`src/rtl/prog_loader.sv`:
```
// prog_loader: program-memory writer for the CDEC core.
// Takes a length-prefixed byte stream over valid/ready and writes the payload into
// program RAM through adrs/data/wr_en. The CPU is held in reset until a full image lands.
// Optional feature macro: CHECKSUM_EN adds a trailing checksum byte that must make the
// 8-bit sum of payload + checksum equal zero.
module prog_loader #(
  parameter logic [7:0] BASE_ADRS = 8'h00,
  parameter int         TIMEOUT   = 0
) (
  input  logic       clock,
  input  logic       reset_n,
  input  logic       start,
  input  logic [7:0] in_data,
  input  logic       in_valid,
  output logic       in_ready,
  output logic [7:0] adrs,
  output logic [7:0] data,
  output logic       wr_en,
  output logic       busy,
  output logic       done,
  output logic       error,
  output logic       cpu_hold
);

  typedef enum logic [2:0] {
    IDLE,
    LEN,
    DATA,
    WRITE,
`ifdef CHECKSUM_EN
    CHK,
`endif
    DONE,
    ERR
  } state_t;

  localparam logic [31:0] TMO_LIMIT = 32'(TIMEOUT);
  localparam bit          TMO_EN    = (TIMEOUT > 0);

  state_t      state;
  state_t      next_state;
  logic [8:0]  count;
  logic [8:0]  idx;
  logic [31:0] tmo_cnt;
  logic        accept;
  logic        restart;
  logic        last_byte;
  logic        tmo_hit;

`ifdef CHECKSUM_EN
  logic [7:0]  sum;
  logic [7:0]  chk_total;
  assign chk_total = sum + in_data;
`endif

  assign accept    = in_valid && in_ready;
  assign restart   = start && ((state == IDLE) || (state == DONE) || (state == ERR));
  assign last_byte = ((idx + 9'd1) == count);
  // A byte accepted on the limit cycle suppresses the timeout.
  assign tmo_hit   = TMO_EN && !accept && ((tmo_cnt + 32'd1) == TMO_LIMIT);

  // State register.
  always_ff @(posedge clock or negedge reset_n) begin
    if (!reset_n) begin
      state <= IDLE;
    end else begin
      state <= next_state;
    end
  end

  // Next-state logic: stream sequencing, timeout abort, checksum verdict.
  always_comb begin
    next_state = state;
    case (state)
      IDLE: begin
        if (start) next_state = LEN;
      end
      LEN: begin
        if (accept)       next_state = DATA;
        else if (tmo_hit) next_state = ERR;
      end
      DATA: begin
        if (accept)       next_state = WRITE;
        else if (tmo_hit) next_state = ERR;
      end
      WRITE: begin
        if (last_byte) begin
`ifdef CHECKSUM_EN
          next_state = CHK;
`else
          next_state = DONE;
`endif
        end else begin
          next_state = DATA;
        end
      end
`ifdef CHECKSUM_EN
      CHK: begin
        if (accept)       next_state = (chk_total == 8'h00) ? DONE : ERR;
        else if (tmo_hit) next_state = ERR;
      end
`endif
      DONE: begin
        if (start) next_state = LEN;
      end
      ERR: begin
        if (start) next_state = LEN;
      end
      default: next_state = IDLE;
    endcase
  end

  // Outputs decoded from the current state; the CPU runs only once an image is complete.
  always_comb begin
    in_ready = 1'b0;
    wr_en    = 1'b0;
    busy     = 1'b0;
    done     = 1'b0;
    error    = 1'b0;
    cpu_hold = 1'b1;
    case (state)
      LEN:  begin in_ready = 1'b1; busy = 1'b1; end
      DATA: begin in_ready = 1'b1; busy = 1'b1; end
      WRITE: begin wr_en = 1'b1; busy = 1'b1; end
`ifdef CHECKSUM_EN
      CHK:  begin in_ready = 1'b1; busy = 1'b1; end
`endif
      DONE: begin done = 1'b1; cpu_hold = 1'b0; end
      ERR:  begin error = 1'b1; end
      default: ;
    endcase
  end

  // Datapath: length/index bookkeeping, write address/data capture, idle counter, running sum.
  always_ff @(posedge clock or negedge reset_n) begin
    if (!reset_n) begin
      adrs    <= BASE_ADRS;
      data    <= 8'h00;
      count   <= 9'd0;
      idx     <= 9'd0;
      tmo_cnt <= 32'd0;
`ifdef CHECKSUM_EN
      sum     <= 8'h00;
`endif
    end else begin
      if (restart || accept) begin
        tmo_cnt <= 32'd0;
      end else if (in_ready) begin
        tmo_cnt <= tmo_cnt + 32'd1;
      end
`ifdef CHECKSUM_EN
      if (restart) begin
        sum <= 8'h00;
      end else if ((state == DATA) && accept) begin
        sum <= sum + in_data;
      end
`endif
      case (state)
        LEN: begin
          if (accept) begin
            count <= (in_data == 8'h00) ? 9'd256 : {1'b0, in_data};
            idx   <= 9'd0;
          end
        end
        DATA: begin
          if (accept) begin
            data <= in_data;
            adrs <= BASE_ADRS + idx[7:0];
          end
        end
        WRITE: begin
          idx <= idx + 9'd1;
        end
        default: ;
      endcase
    end
  end

endmodule

```
`config.mk`:
```
export PLATFORM = asap7
export DESIGN_NAME = prog_loader
export DESIGN_NICKNAME = d
export VERILOG_FILES = /design/src/rtl/prog_loader.sv
export SDC_FILE = /design/constraint.sdc
export NUM_CORES = 1
export LEC_CHECK = 0
export ABC_CLOCK_PERIOD_IN_PS = 343
export BUFFER_PORTS_ARGS = -buffer_cell BUFx3_ASAP7_75t_R
export CORE_MARGIN = 1.2
export CORE_UTILIZATION = 50
export CORNER = TC
export CTS_CLUSTER_SIZE = 14
export DETAILED_ROUTE_END_ITERATION = 16
export PLACE_DENSITY_LB_ADDON = 0.2
export SYNTH_ARGS = -nofsm -noshare
export SYNTH_HDL_FRONTEND = slang
export SYNTH_SLANG_ARGS = --single-unit
export TNS_END_PERCENT = 5
```
`constraint.sdc`:
```
# times in ps, capacitances in fF
create_clock -name clock -period 343 [get_ports clock]
set_input_delay 17.15 -clock clock [delete_from_list [all_inputs] [get_ports clock]]
set_output_delay 17.15 -clock clock [all_outputs]
set_load 2 [all_outputs]
```
; Word-level counts from Yosys, hierarchy flattened
; Index checks and enable logic that the tools add are counted.
[word_totals]
n_memories = 0
romBits = 0
latchBits = 0
wordCells = 40
inputBits = 12
output_inout_bits = 22
ram_bits = 0
regBits = 37
[classes]
n_reduce_logical = 11
n_mux = 14
eq_ne = 9
addsub = 1
n_mul = 0
shifts = 0
div = 0
bitwise_logic = 0
magnitude_cmp = 0
[ops]
columns = operator, count
row1 = $mux W9, 2
row2 = $pmux W9 S2, 1
row3 = $mux W3, 4
row4 = $pmux W3 S4, 1
row5 = $add A9 B1 Y9 const B, 1
row6 = $eq A9 B9 Y1, 1
row7 = $logic_not A8 Y1, 1
row8 = $eq A3 B2 Y1 const B, 2
row9 = $eq A3 B3 Y1 const B, 2
row10 = $mux W1, 6
row11 = $reduce_and A2 Y1, 3
row12 = $reduce_or A3 Y1, 2
row13 = $ne A2 B2 Y1 const B, 2
row14 = $eq A3 B1 Y1 const B, 1
row15 = $logic_not A3 Y1, 1
row16 = $reduce_and A3 Y1, 1
row17 = $ne A2 B1 Y1 const B, 1
row18 = $reduce_bool A2 Y1, 1
row19 = $reduce_or A2 Y1, 1
row20 = $logic_and A1 B1 Y1, 1

; Longest topological paths before layout
; Gate-level depths: netlist (run 1).
[depth]
depth_word = 6
mapped_depth = 7
depth_no_buf = 6

; Least setup slack after synthesis (run 1)
; OpenSTA, ideal clock, no wires.
[synth_timing]
kind = reg-to-reg
from = register idx[2]
to = register state[1]
period_less_slack_ps = 341.6
n_path_buf = 0
path_slack_ps = 1.4
path_stages_with_launch = 7
setup_time_ps = 8.7
arrival_ps = 332.9
required_ps = 334.3
path_cell_list = DFFASRHQNx1 OR4x2 OR3x2 OR3x1 XNOR2x1 OR5x1 AO32x1
[synth_between]
elab_chain_len = 4
[synth_rtl]
columns = item, line
row1 = start: declaration, 43  ; logic [8:0] idx;
row2 = start signal: assignment, 172  ; idx <= idx + 9'd1;
row3 = $add A9 B1 Y9, 58  ; assign last_byte = ((idx + 9'd1) == count);
row4 = $eq A9 B9 Y1, 58
row5 = $mux W3, 87  ; if (last_byte) begin
row6 = $pmux W3 S4, 74  ; case (state)
row7 = end signal: assignment, 67  ; state <= next_state;
row8 = end: declaration, 40  ; state_t state;
; Every way passes these cells.
; A chain may end at the register's enable or synchronous reset.

; Worst setup path in the final report (run 1)
[layout_timing]
from = register state[2]
to = output port wr_en
[layout_between]
elab_chain_len = 2
[layout_rtl]
columns = item, line
row1 = $eq A3 B2 Y1, 121  ; case (state)
row2 = $mux W1, 121
row3 = end: declaration, 18  ; output logic wr_en,
; Every way passes these cells.

==> reports/metrics.yaml, run 1 <==
route:
  drt_iter0_drc: 41
  routedWlPerCell_um: 1.52
  drtPass1Iterations: 4
  vias: 2126
  drc: 0
  vias_per_cell: 5.89
  ant_nets: 0
  finalWirelength_um: 547
global_routing:
  grt_start_max_net_pins: 38
  grt_overflow_total: 0
  first_global_vias: 2017
  grt_pass1_wl_um: 937
  grt_use_total_pct: 7.19
synthesis:
  synth_seq_cells: 37
  avgSynthCellArea_um2: 0.142
  ys_seq_area_share_pct: 47.2
  yosysUniqueCellTypes: 28
  netlist_area_um2: 29.7
  ys_warn_count: 1
  post_synth_inst_count: 209
power_and_ir_drop:
  power_switching_mw: 0.254
  pwr-share-clk_pct: 10.6
  power.total_mw: 0.676
  power.leakage_nw: 26.7
  pwr-share-comb_pct: 55.3
  p_sw_share_pct: 37.6
  worst_ir_drop_vdd_v: 0.00443
  power_density_mw_per_mm2: 17800
  pwr-share-seq_pct: 34.1
  intPower_mw: 0.422
floorplanning:
  rows: 28
  die_area_um2: 102
  fp.dieH_um: 10.1
  fp.dieW_um: 10.1
  initial_core_util_pct: 51.3
  core-area_um2: 58.0
  ios: 34
clock_tree:
  clkLatencyLatePin_ps: 54
  cts.sinks: 37
  cts_tree: "built"
  clockBufferDepth: 2
  postCtsSetupBuffers: 0
  numCtsBuffers: 5
  clkTransAtPathRegs_ps: 37
  htreeDepth: 2
  cts_root_buf: "BUFx2"
worst_setup_path:
  crit_required_ps: 326
  rr_startpoint: "idx[0]"
  worst_r2r_endpoint: "state[1]"
  start_kind: "flop"
  worstRegToRegCells: 7
  rrSetupSlack_ps: 29
  path_class: "flop to primary output"
  arrival_ps: 297
  crit_fanout: 10
  crit_path_end_kind: "primary output"
final_layout:
  design_area_um2: 38.0
  n_fill_cell: 312
  diodes: 0
  synthToLayoutAreaGrowth_pct: 27.7
  layout-drive-gt1-share_pct: 37.4
  final_nets: 316
place:
  dp_hpwl_um: 402
  place_area_um2: 35.8
  io_buffer_count: 33
  gp_congestion: 0.503
hold_path:
  hold_path_class: "primary input to flop"
  min_path_cells: 4
  worst_hold_path.endpoint: "data[1]"
  holdCritStartpoint: "in_data[1]"
sta:
  rsz0062_at_grt: "no"
  fmax_ghz: 3.18
  fin_setup_tns_ps: 0
  min_period_ps: 314
  skew_ps: 5.72
  holdWs_ps: 6.14
  finalSetupViolCount: 0
  slew_headroom_pct: 49.6
  period_share_pct: 91.6
  hold_violations: 0
  drv_slew: 0
  worstMarginPinSlew_ps: 161
status:
  status: "finished clean"
flow_run:
  maxCapViolCount: 0
metrics by stage:
stage               setup WS, ps  instances  utilization (%)
global route                9.97        361             65.5
floorplan                   1.43        245                -
CTS                         27.9        361             65.5
global placement            35.5        332             61.7
detailed placement          33.1        332             61.7
finish                      28.7        361             65.5
sequential cells by signal (all words and copies together), names as in the netlist:
name   flops
state      3
idx        9
adrs       8
count      9
data       8
kinds of logic after synthesis:
| group | after synthesis | share of synthesized area [%] |
|---|---|---|
| XOR/XNOR | 14 | 7.60 |
| AO/OA/AOI/OAI | 59 | 20.0 |
| AND/OR/NAND/NOR | 58 | 17.6 |
| buffers and inverters | 40 | 7.45 |
| other | 1 | 0.147 |
| flip-flops | 37 | 47.2 |
critical path: stages, from the launching register on:
cell and delay [ps]:
DFFASRHQNx1 92, INVx1 39, OR3x1 40, INVx1 38, BUFx3 33
cells in the mapped netlist:
cell type	instances	area (um^2)
AOI21x1	2	0.233
OR4x1	2	0.204
OA21x2	18	1.84
BUFx6f	1	0.146
AO21x1	26	2.27
INVx1	27	1.18
BUFx3	1	0.0875
AO32x1	3	0.350
OR3x2	1	0.102
AOI22x1	1	0.146
OA211x2	1	0.117
AND3x1	12	1.05
OAI21x1	6	0.700
AND4x1	1	0.102
AND2x2	2	0.175
XNOR2x2	7	1.12
OR3x1	7	0.612
NOR2x1	10	0.875
OA22x2	2	0.292
TIEHIx1	1	0.0437
OR5x1	3	0.350
BUFx2	11	0.802
OR4x2	1	0.117
XOR2x2	6	0.962
DFFASRHQNx1	37	14.0
XNOR2x1	1	0.175
NAND2x1	16	1.40
OR2x2	3	0.262
per-layer routing:
metal  share of wire (%)  track usage, %  vias up  wire [um]
M1                     -               -      843          -
M5                   3.1            2.56        0         17
M6                     0               0        0          0
M7                     0               0        -          0
M2                    38            15.5     1149        210
M3                    48            14.0      119        265
M4                   9.7            3.10       15         53
cells in the final DEF (no fill, tap or decap):
| cell type | count |
|---|---|
| BUFx3 | 44 |
| DFFASRHQNx1 | 37 |
| TIEHIx1 | 37 |
| INVx1 | 27 |
| AO21x1 | 26 |
| BUFx2 | 26 |
| OA21x2 | 18 |
| NAND2x1 | 16 |
| AND3x1 | 12 |
| NOR2x1 | 10 |
| OR3x1 | 7 |
| XNOR2x2 | 7 |
| XOR2x2 | 6 |
| OAI21x1 | 6 |
| OR2x2 | 3 |
| OR5x1 | 3 |
| AO32x1 | 3 |
| AND2x2 | 2 |
| OA22x2 | 2 |
| OR4x1 | 2 |
| AOI21x1 | 2 |
| OA211x2 | 1 |
| OR4x2 | 1 |
| OR3x2 | 1 |
| XNOR2x1 | 1 |
| AOI22x1 | 1 |
| AND4x1 | 1 |
| INVx3 | 1 |
| BUFx8 | 1 |
| INVx4 | 1 |
cell type report:
cell class | instances | area (um^2) | share of cell area, %
tap | 56 | 1.63 | 4.30
timing repair buffer | 65 | 5.38 | 14.2
multi-input combinational | 131 | 13.5 | 35.4
sequential | 37 | 14.0 | 36.9
clock buffer | 6 | 0.539 | 1.42
clock inverter | 2 | 0.160 | 0.422
inverter | 27 | 1.18 | 3.11
tie | 37 | 1.62 | 4.26
worst max path at each step:
| stage | to | cells past startpoint | startpoint |
|---|---|---|---|
| 6_report | wr_en | 4 | state[2] |
| 5_1_grt | wr_en | 4 | state[2] |
| 4_1_cts | wr_en | 4 | state[2] |
| 3_5_place_dp | state[1] | 7 | idx[0] |
| 3_3_place_gp | state[1] | 7 | idx[0] |
| 2_1_floorplan | state[1] | 6 | idx[2] |
timing repair:
action                                  CTS  global route
endpoints found under the hold margin    56             0
hold buffers                             21             0
endpoints found under the setup margin    0             0
resized for setup                         0             0
power groups by stage:
| stage | sequential, mW | clock (mW) | combinational [mW] |
|---|---|---|---|
| final | 0.230 | 0.0719 | 0.374 |
| after floorplan | 0.224 | 0 | 0.296 |
| after CTS | 0.231 | 0.0722 | 0.376 |
| after global routing | 0.235 | 0.0772 | 0.392 |
| after global placement | 0.234 | 0 | 0.368 |
| after detailed placement | 0.235 | 0 | 0.370 |
Note: power is estimated with default switching activity, not from simulation.
==> run 2: changes to the inputs <==
--- a/config.mk
+++ b/config.mk
@@ -5,13 +5,14 @@
 export SDC_FILE = /design/constraint.sdc
 export NUM_CORES = 1
 export LEC_CHECK = 0
-export ABC_CLOCK_PERIOD_IN_PS = 343
+export ABC_CLOCK_PERIOD_IN_PS = 260
 export BUFFER_PORTS_ARGS = -buffer_cell BUFx3_ASAP7_75t_R
 export CORE_MARGIN = 1.2
 export CORE_UTILIZATION = 50
 export CORNER = TC
 export CTS_CLUSTER_SIZE = 14
 export DETAILED_ROUTE_END_ITERATION = 16
+export MAX_ROUTING_LAYER = M5
 export PLACE_DENSITY_LB_ADDON = 0.2
 export SYNTH_ARGS = -nofsm -noshare
 export SYNTH_HDL_FRONTEND = slang
==> constraint.sdc (replaced) <==
# times in ps, capacitances in fF
create_clock -name clock -period 260 [get_ports clock]
set_input_delay 13 -clock clock [delete_from_list [all_inputs] [get_ports clock]]
set_output_delay 13 -clock clock [all_outputs]
set_load 2 [all_outputs]
==> run 2 against run 1 <==
Clock power up 54%; critical path depth up 3; total power up 44%; the flow now finishes with violations (setup timing).
==> reports/metrics.yaml, run 2 (same netlist as run 1, synthesis figures left out) <==
route:
  wl_m2_um: 227  # was 210 um
  routedWlPerCell_um: 1.44  # was 1.52 um
  vias: 2224  # was 2126
  drc: 0  # unchanged
  finalWirelength_um: 558  # was 547 um
  drtPass1Iterations: 2  # was 4
  wl_m4_um: 45  # was 53 um
  drt_iter0_drc: 43  # was 41
  ant_nets: 0  # unchanged
  vias_per_cell: 5.73  # was 5.89
  wl_m3_um: 272  # was 265 um
worst_setup_path:
  crit_required_ps: 309  # was 326 ps
  start_kind: "flop"  # unchanged
  crit_buf_inv: 1  # was 3
  arrival_ps: 367  # was 297 ps
  crit_path_cell_trace: "BUFx3 -> XNOR2x2 -> XNOR2x2 -> OR4x1 -> OR3x1 -> OR5x1 -> AO32x1"  # was INVx1 -> OR3x1 -> INVx1 -> BUFx3
  rrSetupSlack_ps: -58  # was 29 ps
  crit_path_end_kind: "flop"  # was primary output
  path_class: "flop to flop"  # was flop to primary output
  critPathMaxStageDelay_ps: 73  # was 92 ps
  cpMostUsedCell: "XNOR2x2"  # was INVx1
  cpLargestDelayFamily: "simple AND/OR/NAND/NOR gates"  # was buffers and inverters
  critical-path-slowest-cell: "DFFASRHQNx1"  # unchanged
  crit_fanout: 3  # was 10
floorplanning:
  fp.dieW_um: 10.1  # unchanged
  ios: 34  # unchanged
  initial_core_util_pct: 51.3  # unchanged
  die_area_um2: 102  # unchanged
  core-area_um2: 58.0  # unchanged
  fp.dieH_um: 10.1  # unchanged
  rows: 28  # unchanged
sta:
  skew_ps: 5.72  # about the same
  min_period_ps: 318
  slew_headroom_pct: 50.2  # was 49.6%
  finalSetupViolCount: 4  # was 0
  drv_slew: 0  # unchanged
  period_share_pct: 122
  rsz0062_at_grt: "yes"  # was no
  worstMarginPinSlew_ps: 159  # was 161 ps
  fin_setup_tns_ps: -152  # was 0 ps
  postLayoutSetupSlackWorst_ps: -58.0  # was 28.7 ps
  fmax_ghz: 3.14
  hold_violations: 0  # unchanged
final_layout:
  seq_area_um2: 14.0  # unchanged
  synthToLayoutAreaGrowth_pct: 36.7  # was 27.7%
  final_common_cell: "BUFx3"  # unchanged
  layout-drive-gt1-share_pct: 42.8  # was 37.4%
  final_nets: 343  # was 316
  top_regs: "count x9, idx x9"  # unchanged
  multiInputGateArea_um2: 13.5  # unchanged
  n_fill_cell: 324  # was 312
  final_cell_mix: "BUFx3 (68), DFFASRHQNx1 (37), TIEHIx1 (37)"  # was BUFx3 (44), DFFASRHQNx1 (37), TIEHIx1 (37)
  diodes: 0  # unchanged
power_and_ir_drop:
  power.leakage_nw: 31.3  # was 26.7 nW
  worst_ir_drop_vdd_v: 0.00596  # was 0.00443 V
  power_density_mw_per_mm2: 23900  # was 17800 mW/mm^2
clock_tree:
  numCtsBuffers: 5  # unchanged
  clkLatencyLatePin_ps: 54  # about the same
  htreeDepth: 2  # unchanged
  clockBufferDepth: 2  # unchanged
  cts.sinks: 37  # unchanged
  cts_tree: "built"  # unchanged
  cts_root_buf: "BUFx2"  # unchanged
  clkTransAtPathRegs_ps: 37  # about the same
place:
  pre_cts_ws_ps: -58.5  # was 33.1 ps
  dp_hpwl_um: 418  # was 402 um
  io_buffer_count: 33  # unchanged
  gp_congestion: 0.548  # was 0.503
global_routing:
  grt_use_total_pct: 9.12  # was 7.19%
  grt_pass1_wl_um: 930  # was 937 um
  first_global_vias: 2120  # was 2017
  grt_start_max_net_pins: 38  # unchanged
  grt_overflow_total: 0  # unchanged
flow_run:
  maxCapViolCount: 0  # unchanged
hold_path:
  hold_path_class: "primary input to flop"  # unchanged
status:
  violations: "setup timing"
  status: "complete, but fails checks"  # was finished clean
-- run 2: layout make-up --
type                    count  share of cell area, %
flip-flops and latches     37                   34.5
well taps                  56                   4.02
tie cells                  37                   3.98
repair buffers             92                   19.4
inverters                  27                   2.94
multi-input cells         131                   33.1
clock buffers               8                   2.08
-- run 2: final timing paths --
path / from / to / depth (start not counted)
min reg2reg: data[0] / data[0] / 2
max: idx[2] / state[1] / 7
min: in_data[1] / data[1] / 4
min in group asynchronous: reset_n / adrs[6] / 3
max reg2reg: idx[2] / state[1] / 7
max in group asynchronous: reset_n / count[8] / 3
-- run 2: per-layer routing --
metal	vias up	GRT usage (%)	part of all wire, %
M1	896	-	-
M2	1213	15.2	41
M3	101	14.2	49
M4	14	2.86	8.1
M5	0	1.89	2.3
M6	0	-	0
M7	-	-	0
-- run 2: worst reg2reg max path, delay by kind of cell (launching register included) --
kind                      cells  stage delay, ps
and+or+nand+nor               3             113
DFF                           1              73
xor gates and xnor gates      2              65
AOI/OAI and AO/OA             1              34
buffers and inverters         1              28
-- run 2: power by group --
group | switching [mW] | total, mW | internal [mW]
Sequential | 0.0470 | 0.299 | 0.252
Clock | 0.0559 | 0.111 | 0.0554
Combinational | 0.242 | 0.560 | 0.318
-- run 2: metrics by stage --
step / instances / hold WS, ps / util, % / cell area (um^2) / power, mW
after floorplan: 245 / -8.16 / - / 31.3 / 0.686
after global placement: 354 / 32.6 / 65.2 / 37.8 / 0.844
after detailed placement: 354 / 32.5 / 65.2 / 37.8 / 0.848
after CTS: 385 / 2.18 / 69.6 / 40.4 / 0.968
after global routing: 388 / 0.369 / 70.1 / 40.7 / 1.01
final: 388 / 2.94 / 70.1 / 40.7 / 0.971
-- run 2: repair_timing --
item                                    in CTS  in global routing
setup buffers                                2                  3
pin swaps                                    2                  3
endpoints found under the setup margin       6                  7
endpoints found under the hold margin       56                  0
hold buffers                                21                  0
gates resized for setup                      1                  1
==> run 3: changes to the inputs <==
--- a/config.mk
+++ b/config.mk
@@ -8,7 +8,7 @@
 export ABC_CLOCK_PERIOD_IN_PS = 260
 export BUFFER_PORTS_ARGS = -buffer_cell BUFx3_ASAP7_75t_R
 export CORE_MARGIN = 1.2
-export CORE_UTILIZATION = 50
+export CORE_UTILIZATION = 52
 export CORNER = TC
 export CTS_CLUSTER_SIZE = 14
 export DETAILED_ROUTE_END_ITERATION = 16
==> constraint.sdc (replaced) <==
# times in ps, capacitances in fF
create_clock -name clock -period 260 [get_ports clock]
set_input_delay 13 -clock clock [delete_from_list [all_inputs] [get_ports clock]]
set_output_delay 13 -clock clock [all_outputs]
set_load 1 [all_outputs]
==> run 3 against run 2 <==
The run still ends with setup timing unresolved; sequential cell count unchanged; sequential share of layout area is 0.34 points higher; non-clock buffer count fell by 2; fmax grew 2.7%; critical path type unchanged; critical endpoint unchanged; largest power group unchanged.
==> reports/metrics.yaml, run 3 (same netlist as run 1, synthesis figures left out) <==
route:
  finalWirelength_um: 573  # was 558 um
  ant_nets: 0  # unchanged
  vias: 2283  # was 2224
  vias_per_cell: 5.95  # was 5.73
  drc: 0  # unchanged
  routedWlPerCell_um: 1.49  # was 1.44 um
  drt_iter0_drc: 36  # was 43
  drtPass1Iterations: 3  # was 2
worst_setup_path:
  crit_fanout: 5  # was 3
  path_class: "flop to flop"  # unchanged
  arrival_ps: 362  # was 367 ps
  crit_required_ps: 312  # was 309 ps
  crit_path_end_kind: "flop"  # unchanged
  start_kind: "flop"  # unchanged
floorplanning:
  rows: 27  # was 28
  initial_core_util_pct: 54.4  # was 51.3%
  fp.dieH_um: 9.96  # was 10.1 um
  fp.dieW_um: 9.96  # was 10.1 um
  ios: 34  # unchanged
  core-area_um2: 54.7  # was 58.0 um^2
  die_area_um2: 99.2  # was 102 um^2
global_routing:
  grt_start_max_net_pins: 38  # unchanged
  grt_overflow_total: 0  # unchanged
  use_m4_pct: 2.61  # was 2.86%
  first_global_vias: 2153  # was 2120
  grt_pass1_wl_um: 957  # was 930 um
  busiest_layer: "M2"  # unchanged
  gr-usage-m3_pct: 14.5  # was 14.2%
  grt_use_total_pct: 9.59  # was 9.12%
  grtUsagem2_pct: 16.9  # was 15.2%
power_and_ir_drop:
  worst_ir_drop_vdd_v: 0.00536  # was 0.00596 V
  power.total_mw: 0.930  # was 0.971 mW
  power_density_mw_per_mm2: 23100  # was 23900 mW/mm^2
  power.leakage_nw: 30.5  # was 31.3 nW
sta:
  finalSetupViolCount: 4  # unchanged
  worstMarginPinSlew_ps: 157  # was 159 ps
  hold_violations: 0  # unchanged
  slew_headroom_pct: 50.9  # was 50.2%
  drv_slew: 0  # unchanged
  min_period_ps: 310  # was 318 ps
  skew_ps: 6.48  # was 5.72 ps
  period_share_pct: 119  # was 122%
  rsz0062_at_grt: "yes"  # unchanged
  postLayoutSetupSlackWorst_ps: -49.6  # was -58.0 ps
  fmax_ghz: 3.23  # was 3.14 GHz
final_layout:
  stdcell_count: 384  # was 388
  seq_area_um2: 14.0  # unchanged
  synthToLayoutAreaGrowth_pct: 35.4  # was 36.7%
  n_fill_cell: 302  # was 324
  multiInputGateArea_um2: 13.5  # about the same
  top_regs: "count x9, idx x9"  # unchanged
  diodes: 0  # unchanged
  final_common_cell: "BUFx3"  # unchanged
  layout-drive-gt1-share_pct: 42.7  # was 42.8%
  final_nets: 341  # was 343
  final_cell_mix: "BUFx3 (64), DFFASRHQNx1 (37), TIEHIx1 (37)"  # was BUFx3 (68), DFFASRHQNx1 (37), TIEHIx1 (37)
clock_tree:
  numCtsBuffers: 5  # unchanged
  clkLatencyLatePin_ps: 54  # about the same
  htreeDepth: 2  # unchanged
  cts.sinks: 37  # unchanged
  clkTransAtPathRegs_ps: 38  # was 37 ps
  cts_root_buf: "BUFx2"  # unchanged
  clockBufferDepth: 2  # unchanged
  cts_tree: "built"  # unchanged
place:
  io_buffer_count: 33  # unchanged
  gp_congestion: 0.530  # was 0.548
  dp_hpwl_um: 415  # was 418 um
  place_inst: 350  # was 354
  pre_cts_ws_ps: -49.6  # was -58.5 ps
status:
  violations: "setup timing"  # unchanged
  status: "complete, but fails checks"  # unchanged
hold_path:
  hold_path_class: "primary input to flop"  # unchanged
flow_run:
  maxCapViolCount: 0  # unchanged
==> run 3: stage by stage <==
step | util, % | TNS, ps | cell area (um^2) | hold slack (ps)
floorplan | - | -194 | 31.3 | -8.16
global placement | 68.6 | -112 | 37.5 | 32.8
detailed placement | 68.6 | -135 | 37.5 | 32.5
CTS | 73.2 | -131 | 40.1 | 1.57
global route | 73.6 | -180 | 40.3 | 1.12
finish | 73.6 | -137 | 40.3 | 3.89
==> run 3: metal layers <==
layer	wire length (um)	up-vias
M7	0	-
M6	0	0
M5	13	0
M4	52	14
M3	289	109
M2	217	1267
M1	-	893
==> run 3: area by class of cell <==
type	instances	area share (%)
inverter	27	2.97
timing repair buffer	90	19.0
tie	37	4.02
clock inverter	2	0.398
sequential	37	34.8
clock buffer	6	1.34
multi-input combinational	131	33.6
tap	54	3.91
==> run 3: power breakdown <==
part | leakage, nW | total (mW) | internal [mW] | switching, mW
logic | 23.5 | 0.538 | 0.310 | 0.228
registers | 6.18 | 0.297 | 0.252 | 0.0443
clock network | 0.759 | 0.0954 | 0.0359 | 0.0594
==> run 3: path summary, 6_finish.rpt <==
kind / endpoint / cells past startpoint / slack [ps] / startpoint
min in group asynchronous: adrs[6] / 3 / 12 / reset_n
hold reg to reg: data[2] / 2 / 68 / data[2]
hold / removal: data[6] / 4 / 4 / in_data[6]
max in group asynchronous: data[2] / 3 / 211 / reset_n
setup / recovery: state[1] / 7 / -50 / idx[1]
setup reg to reg: state[1] / 7 / -50 / idx[1]
==> run 3: critical path, cell delays in order, from the launching register on <==
cell         delay [ps]
DFFASRHQNx1          79
BUFx3                30
NOR2x2               11
XNOR2x2              35
OR4x1                38
OR3x1                28
OR5x1                54
AO32x1               34
==> run 3: what timing repair did <==
action,CTS,global route
pin swaps,4,2
setup buffers,2,0
endpoints found under the hold margin,56,3
setup endpoints to repair,7,6
gates resized for setup,4,0
hold buffers,21,3
